===== src/rtl/div_sequencer.sv =====
`timescale 1ns/1ps
`default_nettype none
// ============================================================================
// Module      : div_sequencer
// Description : Multi-cycle radix-2 DIV/DIVU unit for the EX stage; one
//               quotient bit per cycle, stalls the pipe, annul/flush aware.
// Revision    : 1.0 - initial release
// ============================================================================
module div_sequencer #(
    parameter int DW = 32
) (
    input  logic            clk,
    input  logic            rst,
    input  logic            start,
    input  logic            sign,
    input  logic            annul,
    input  logic [DW-1:0]   opa,
    input  logic [DW-1:0]   opb,
    output logic [2*DW-1:0] result,
    output logic            ready,
    output logic            stall
);

    localparam int CW = (DW > 1) ? $clog2(DW) : 1;

    typedef enum logic [1:0] {
        S_IDLE   = 2'd0,
        S_BYZERO = 2'd1,
        S_ON     = 2'd2,
        S_END    = 2'd3
    } state_t;

    state_t          r_state;
    logic [CW-1:0]   r_cnt;
    logic [DW-1:0]   r_rem;
    logic [DW-1:0]   r_quo;
    logic [DW-1:0]   r_div;
    logic            r_neg_q;
    logic            r_neg_r;

    logic [DW-1:0]   w_abs_a;
    logic [DW-1:0]   w_abs_b;
    logic [DW:0]     w_trial;
    logic [DW-1:0]   w_rem_nxt;
    logic [DW-1:0]   w_quo_nxt;
    logic [DW-1:0]   w_rem_fix;
    logic [DW-1:0]   w_quo_fix;

    assign w_abs_a = (sign && opa[DW-1]) ? (~opa + 1'b1) : opa;
    assign w_abs_b = (sign && opb[DW-1]) ? (~opb + 1'b1) : opb;

    // Trial subtract on the shifted partial remainder; MSB set means borrow.
    assign w_trial   = {r_rem, r_quo[DW-1]} - {1'b0, r_div};
    assign w_rem_nxt = w_trial[DW] ? {r_rem[DW-2:0], r_quo[DW-1]} : w_trial[DW-1:0];
    assign w_quo_nxt = {r_quo[DW-2:0], ~w_trial[DW]};

    assign w_rem_fix = r_neg_r ? (~w_rem_nxt + 1'b1) : w_rem_nxt;
    assign w_quo_fix = r_neg_q ? (~w_quo_nxt + 1'b1) : w_quo_nxt;

    assign stall = start & ~ready & ~annul;

    always_ff @(posedge clk) begin
        if (rst) begin
            r_state <= S_IDLE;
            r_cnt   <= '0;
            r_rem   <= '0;
            r_quo   <= '0;
            r_div   <= '0;
            r_neg_q <= 1'b0;
            r_neg_r <= 1'b0;
            result  <= '0;
            ready   <= 1'b0;
        end else if (annul) begin
            r_state <= S_IDLE;
            ready   <= 1'b0;
        end else begin
            case (r_state)
                S_IDLE: begin
                    ready <= 1'b0;
                    if (start) begin
                        r_neg_q <= sign & (opa[DW-1] ^ opb[DW-1]);
                        r_neg_r <= sign & opa[DW-1];
                        r_div   <= w_abs_b;
                        r_quo   <= w_abs_a;
                        r_cnt   <= '0;
                        // Divide-by-zero parks the raw dividend in the remainder register.
                        if (opb == '0) begin
                            r_rem   <= opa;
                            r_state <= S_BYZERO;
                        end else begin
                            r_rem   <= '0;
                            r_state <= S_ON;
                        end
                    end
                end
                S_ON: begin
                    r_rem <= w_rem_nxt;
                    r_quo <= w_quo_nxt;
                    r_cnt <= r_cnt + 1'b1;
                    if (r_cnt == CW'(DW - 1)) begin
                        result  <= {w_rem_fix, w_quo_fix};
                        ready   <= 1'b1;
                        r_state <= S_END;
                    end
                end
                S_BYZERO: begin
                    result  <= {r_rem, {DW{1'b1}}};
                    ready   <= 1'b1;
                    r_state <= S_END;
                end
                S_END: begin
                    ready   <= 1'b0;
                    r_state <= S_IDLE;
                end
                default: begin
                    ready   <= 1'b0;
                    r_state <= S_IDLE;
                end
            endcase
        end
    end

endmodule
`default_nettype wire


===== config.mk =====
export PLATFORM = ihp-sg13g2
export DESIGN_NAME = div_sequencer
export DESIGN_NICKNAME = d
export VERILOG_FILES = /design/src/rtl/div_sequencer.sv
export SDC_FILE = /design/constraint.sdc
export NUM_CORES = 1
export LEC_CHECK = 0
export BUFFER_PORTS_ARGS = -buffer_cell sg13g2_buf_1
export CELL_PAD_IN_SITES_DETAIL_PLACEMENT = 2
export CELL_PAD_IN_SITES_GLOBAL_PLACEMENT = 2
export CORE_UTILIZATION = 42
export CTS_BUF_LIST = sg13g2_buf_8
export CTS_CLUSTER_SIZE = 5
export DETAILED_ROUTE_END_ITERATION = 12
export PLACE_DENSITY = 0.95
export SYNTH_ARGS = -nofsm -noshare
export SYNTH_HDL_FRONTEND = slang
export SYNTH_SLANG_ARGS = --single-unit

===== constraint.sdc =====
create_clock -name clk -period 7.4 [get_ports clk]
set_input_delay 1.85 -clock clk [delete_from_list [all_inputs] [get_ports clk]]
set_output_delay 1.85 -clock clk [all_outputs]
set_load 0.02 [all_outputs]

Yosys cells after proc, flatten, opt, wreduce, memory -nomap -nowiden
Index checks and enable logic that the tools add are counted.
W data, S select, Z words.
{"block": "word_totals", "register_bits": 170, "inputBits": 69, "out_inout_bits": 66, "word_cells": 65}
{"block": "classes", "addsub": 6, "eq_ne": 6, "mux": 20, "n_bitwise": 12, "reduce_logical": 12}
{"operator": "$mux W32", "n": 8}
{"operator": "$add A32 B1 Y32 const B", "n": 4}
{"operator": "$not A32 Y32", "n": 4}
{"operator": "$pmux W32 S2", "n": 2}
{"operator": "$pmux W64 S2", "n": 1}
{"operator": "$mux W64", "n": 1}
{"operator": "$sub A33 B32 Y33", "n": 1}
{"operator": "$logic_not A32 Y1", "n": 1}
{"operator": "$pmux W5 S2", "n": 1}
{"operator": "$reduce_and A3 Y1", "n": 3}
{"operator": "$pmux W2 S4", "n": 1}
{"operator": "$mux W2", "n": 3}
{"operator": "$add A5 B1 Y5 const B", "n": 1}
{"operator": "$eq A5 B5 Y1 const B", "n": 1}
{"operator": "$mux W5", "n": 1}
{"operator": "$and A1 B1 Y1", "n": 4}
{"operator": "$eq A2 B2 Y1 const B", "n": 2}
{"operator": "$ne A2 B2 Y1 const B", "n": 2}
{"operator": "$reduce_bool A2 Y1", "n": 2}
{"operator": "$reduce_or A2 Y1", "n": 2}
{"operator": "$not A1 Y1", "n": 3}
{"operator": "$pmux W1 S3", "n": 1}
{"operator": "$eq A2 B1 Y1 const B", "n": 1}
{"operator": "$logic_and A1 B1 Y1", "n": 2}
{"operator": "other kinds (4)", "n": 4}

Longest topological paths before layout
{"block": "logic_depth", "word_depth": 7, "ltp_mapped": 25, "mapped_depth_nobuf": 16}

Worst setup path after synthesis
Ideal clock, no wire load.
{"block": "synth_path", "path_kind": "input -> register", "start": "input opb[0]", "end": "register r_rem[1]", "setup_time_ns": 0.126, "arrival_ns": 4.298, "t_required_ns": 7.274, "path_slack_ns": 2.975, "path_stages": 22, "path_buffers": 6, "cell_sequence": "buf_4 nor4_2 and4_1 buf_2 nand4_1 nor4_2 nand2b_2 nor4_2 nand4_1 buf_4 or4_1 buf_4 nor3_2 nor2b_2 nor2b_2 nand2b_2 nor3_2 and2_1 buf_8 buf_16 nand3_1 a21oi_1"}
{"block": "synth_via", "elab_chain_cells": 4}
{"item": "from (decl)", "line_no": "18", "text": "input logic [DW-1:0] opb,"}
{"item": "$logic_not A32 Y1", "line_no": "87", "text": "if (opb == '0) begin"}
{"item": "$mux W32", "line_no": "87"}
{"item": "$mux W32", "line_no": "80", "text": "if (start) begin"}
{"item": "$pmux W32 S2", "line_no": "77", "text": "case (r_state)"}
{"item": "to (signal assigned)", "line_no": "88", "text": "r_rem <= opa;"}
{"item": "to (signal assigned)", "line_no": "97", "text": "r_rem <= w_rem_nxt;"}
{"item": "to (decl)", "line_no": "35", "text": "logic [DW-1:0] r_rem;"}
No other way between the ends. The select of a mux whose other input is x is not followed.
A chain may end at the register's enable or synchronous reset.

Worst setup path after layout
{"block": "layout_path", "start": "input opb[0]", "end": "register r_rem[7]"}
The elaborated chain is that of the path after synthesis.

==> run metrics <==
status=finished, violations left; failing checks=max-fanout violations; total power divided by cell area=98.8 mW/mm^2; Final period util=0.697; Worst slew margin=0.727; count of different cell masters after synthesis=41; Clock Skews=14.4 ps; H-tree Lvls=5; crit path from=opb[0]; post-DP HPWL=60,500 microns; Achievable Freq=194 MHz; Max Cap Violations=0; Ant. Diodes=0; Setup Buffers After CTS=0; final instance area=0.0284 sq mm; CTS tree=built; post-route setup TNS=0 ps; worst reg2reg path depth=19; I/O pins=135; CTS Buffer Depth=3; Mapped Cells=2,044; Clock transition at path regs=30 ps; Inst Count DP=2,235; Final Max Slew Viols=0; commonest non-fill, non-tap cell in the layout=buf_1; crit-path cells=buf_1 > nor4_2 > and4_1 > nand4_1 > nor4_2 > nand2b_2 > nor4_2 > nand4_1 > or4_1 > nor3_2 > nor2b_2 > nor2b_2 > nand2b_2 > nor3_2 > and2_1 > buf_1 > buf_1 > nand3_1 > a21oi_1; DR pass1 iterations=5; Total Wirelength=80,300 microns; most frequent cells in the layout=buf_1 (293), o21ai_1 (219), nand2_1 (203); Max VDD drop=0.00247 V; I/O Buffers=134; crit-path max FO=8; post-layout util=0.462; CP required=7580 ps; FF-to-FF Start=r_div[1]$_SDFFE_PP0P_; Core Region=0.0614 sq mm; RSZ-0062 raised after global routing=false; tap cells=0; Fill cells=4,267; initial antenna violation count=0; FF+latch count, synth=170; Hold Buf Count CTS=0; r2r setup slk=2870 ps; Syn Area/Cell=12.9 sq um; Post-synth top flop=dfrbpq_1; DR iter-0 viols=1,098; total global-route track usage=0.127; post_cts resized=0; Crit-path slowest cell=nand4_1; Worst setup endpoint=r_rem[7]$_SDFFE_PP0P_; root buffer cell=buf_8; Avg WL per Cell=35.0 microns; largest net degree at the start of global routing=17; Syn-to-layout area delta=7.66%; final setup fails=0; vias in the first global route=15,800; Vias/cell=6.70; Final ANT Viol Nets=0; Die Wd=286 microns; crit end category=flop; share of layout cells above drive strength 1=0.0371; register area=0.00833 sq mm; FP Rows=65; die area=0.0816 sq mm; area occupied by multi-input gates=0.0152 sq mm; Worst-Margin Slew=685 ps; sequential fraction of the synthesis area=0.316; fin nets=2,355; first-pass GRT wire length=120,000 microns; final hold viol count=0; startpoint class of the critical path=primary input; Post-Layout Cell Count=2,294; GPL Wtd Cong=0.495; Period minus WS final=5160 ps; initial cell density of the core=0.430; synthesized area=0.0264 sq mm; clock latency on the worst-skew pair=320 ps; DRC errors left=0; CP Class=primary input to flop; DR vias=15,400; Clock Sinks=170; max-fanout violation count=1; Die Y=286 microns; Max stage delay on crit path=290 ps; Area after DPL=0.0272 sq mm; worst reg2reg path endpoint=result[60]$_SDFFE_PP0P_; Yosys warnings=1; GRT overflow=0; TritonCTS Buffers=49; crit path DAT=5340 ps; Hold/Removal Path Class=flop to flop; leakage=2110 nW
[cell families (layout without fill, tap and decap cells)]
| logic type | Yosys count | in the layout | share of synthesized area |
|---|---|---|---|
| AO/OA/AOI/OAI | 517 | 517 | 0.191 |
| XOR/XNOR | 182 | 182 | 0.100 |
| buffers and inverters | 336 | 417 | 0.110 |
| flip-flops | 170 | 170 | 0.316 |
| multiplexers | 12 | 12 | 0.00825 |
| other | 1 | 170 | 0.000275 |
| AND/OR/NAND/NOR | 826 | 826 | 0.275 |
[sequential cells by signal, summed over array words and instances, names as in the netlist]
| signal | cells |
|---|---|
| r_cnt | 5 |
| r_quo | 32 |
| ready | 1 |
| r_neg_q | 1 |
| result | 64 |
| r_state | 2 |
| r_neg_r | 1 |
| r_rem | 32 |
| r_div | 32 |
[critical path: cells and delay by family]
| family | cells | cell delay [ps] |
|---|---|---|
| simple gates | 15 | 2820 |
| buf+inv | 3 | 540 |
| compound gates | 1 | 110 |
[area by class of cell]
| type | instances | area share |
|---|---|---|
| Tie cell | 170 | 0.0434 |
| Inverter | 65 | 0.0125 |
| Clock buffer | 49 | 0.0407 |
| Sequential cell | 170 | 0.293 |
| Timing Repair Buffer | 293 | 0.0748 |
| Multi-Input combinational cell | 1537 | 0.534 |
| Clock inverter | 10 | 0.00192 |
[worst min path at each step]
stage | cells after the start | from | end | slack (ps)
floorplan | 2 | r_quo[18]$_SDFFE_PP0P_ | r_quo[18]$_SDFFE_PP0P_ | 290
global placement | 2 | result[45]$_SDFFE_PP0P_ | result[45]$_SDFFE_PP0P_ | 270
detailed placement | 2 | result[45]$_SDFFE_PP0P_ | result[45]$_SDFFE_PP0P_ | 280
CTS | 2 | result[45]$_SDFFE_PP0P_ | result[45]$_SDFFE_PP0P_ | 290
global route | 2 | result[41]$_SDFFE_PP0P_ | result[41]$_SDFFE_PP0P_ | 320
finish | 2 | result[45]$_SDFFE_PP0P_ | result[45]$_SDFFE_PP0P_ | 290
[through the flow]
| stage | power (mW) | hold WS [ps] | setup WS (ps) |
|---|---|---|---|
| 2_1_floorplan | 1.82 | 288 | 2980 |
| 3_3_place_gp | 1.93 | 274 | 2240 |
| 3_5_place_dp | 1.97 | 280 | 1950 |
| 4_1_cts | 2.79 | 290 | 2250 |
| 5_1_grt | 2.91 | 316 | 1970 |
| 6_report | 2.81 | 293 | 2240 |
[cell usage after synthesis (20+ instances only)]
library cell / n / area share
o21ai_1: 219 / 0.075
inv_1: 64 / 0.013
or2_1: 23 / 0.0079
nor3_1: 69 / 0.024
nand3_1: 65 / 0.022
and2_1: 20 / 0.0069
nand2_1: 203 / 0.056
buf_4: 24 / 0.013
buf_2: 41 / 0.014
nor2b_1: 56 / 0.019
nor4_1: 28 / 0.012
a22oi_1: 34 / 0.014
nor2_1: 202 / 0.056
xor2_1: 63 / 0.035
xnor2_1: 119 / 0.065
nand2b_1: 52 / 0.018
a21oi_1: 201 / 0.069
a21o_1: 26 / 0.013
nand4_1: 31 / 0.013
buf_1: 190 / 0.052
a221oi_1: 28 / 0.015
dfrbpq_1: 170 / 0.32
[metal layers]
metal,track usage,wire [microns],up-vias
Metal3,0.184,32900,524
Metal5,0,99,-
Metal1,-,-,7307
Metal2,0.332,42800,7517
Metal4,0.00916,4510,14
[power breakdown]
group	switching (mW)	internal [mW]
Combinational	0.443	0.235
Sequential	0.0368	1.28
Clock	0.317	0.490
Total	0.796	2.01
Power figures use the tool's default switching activity.
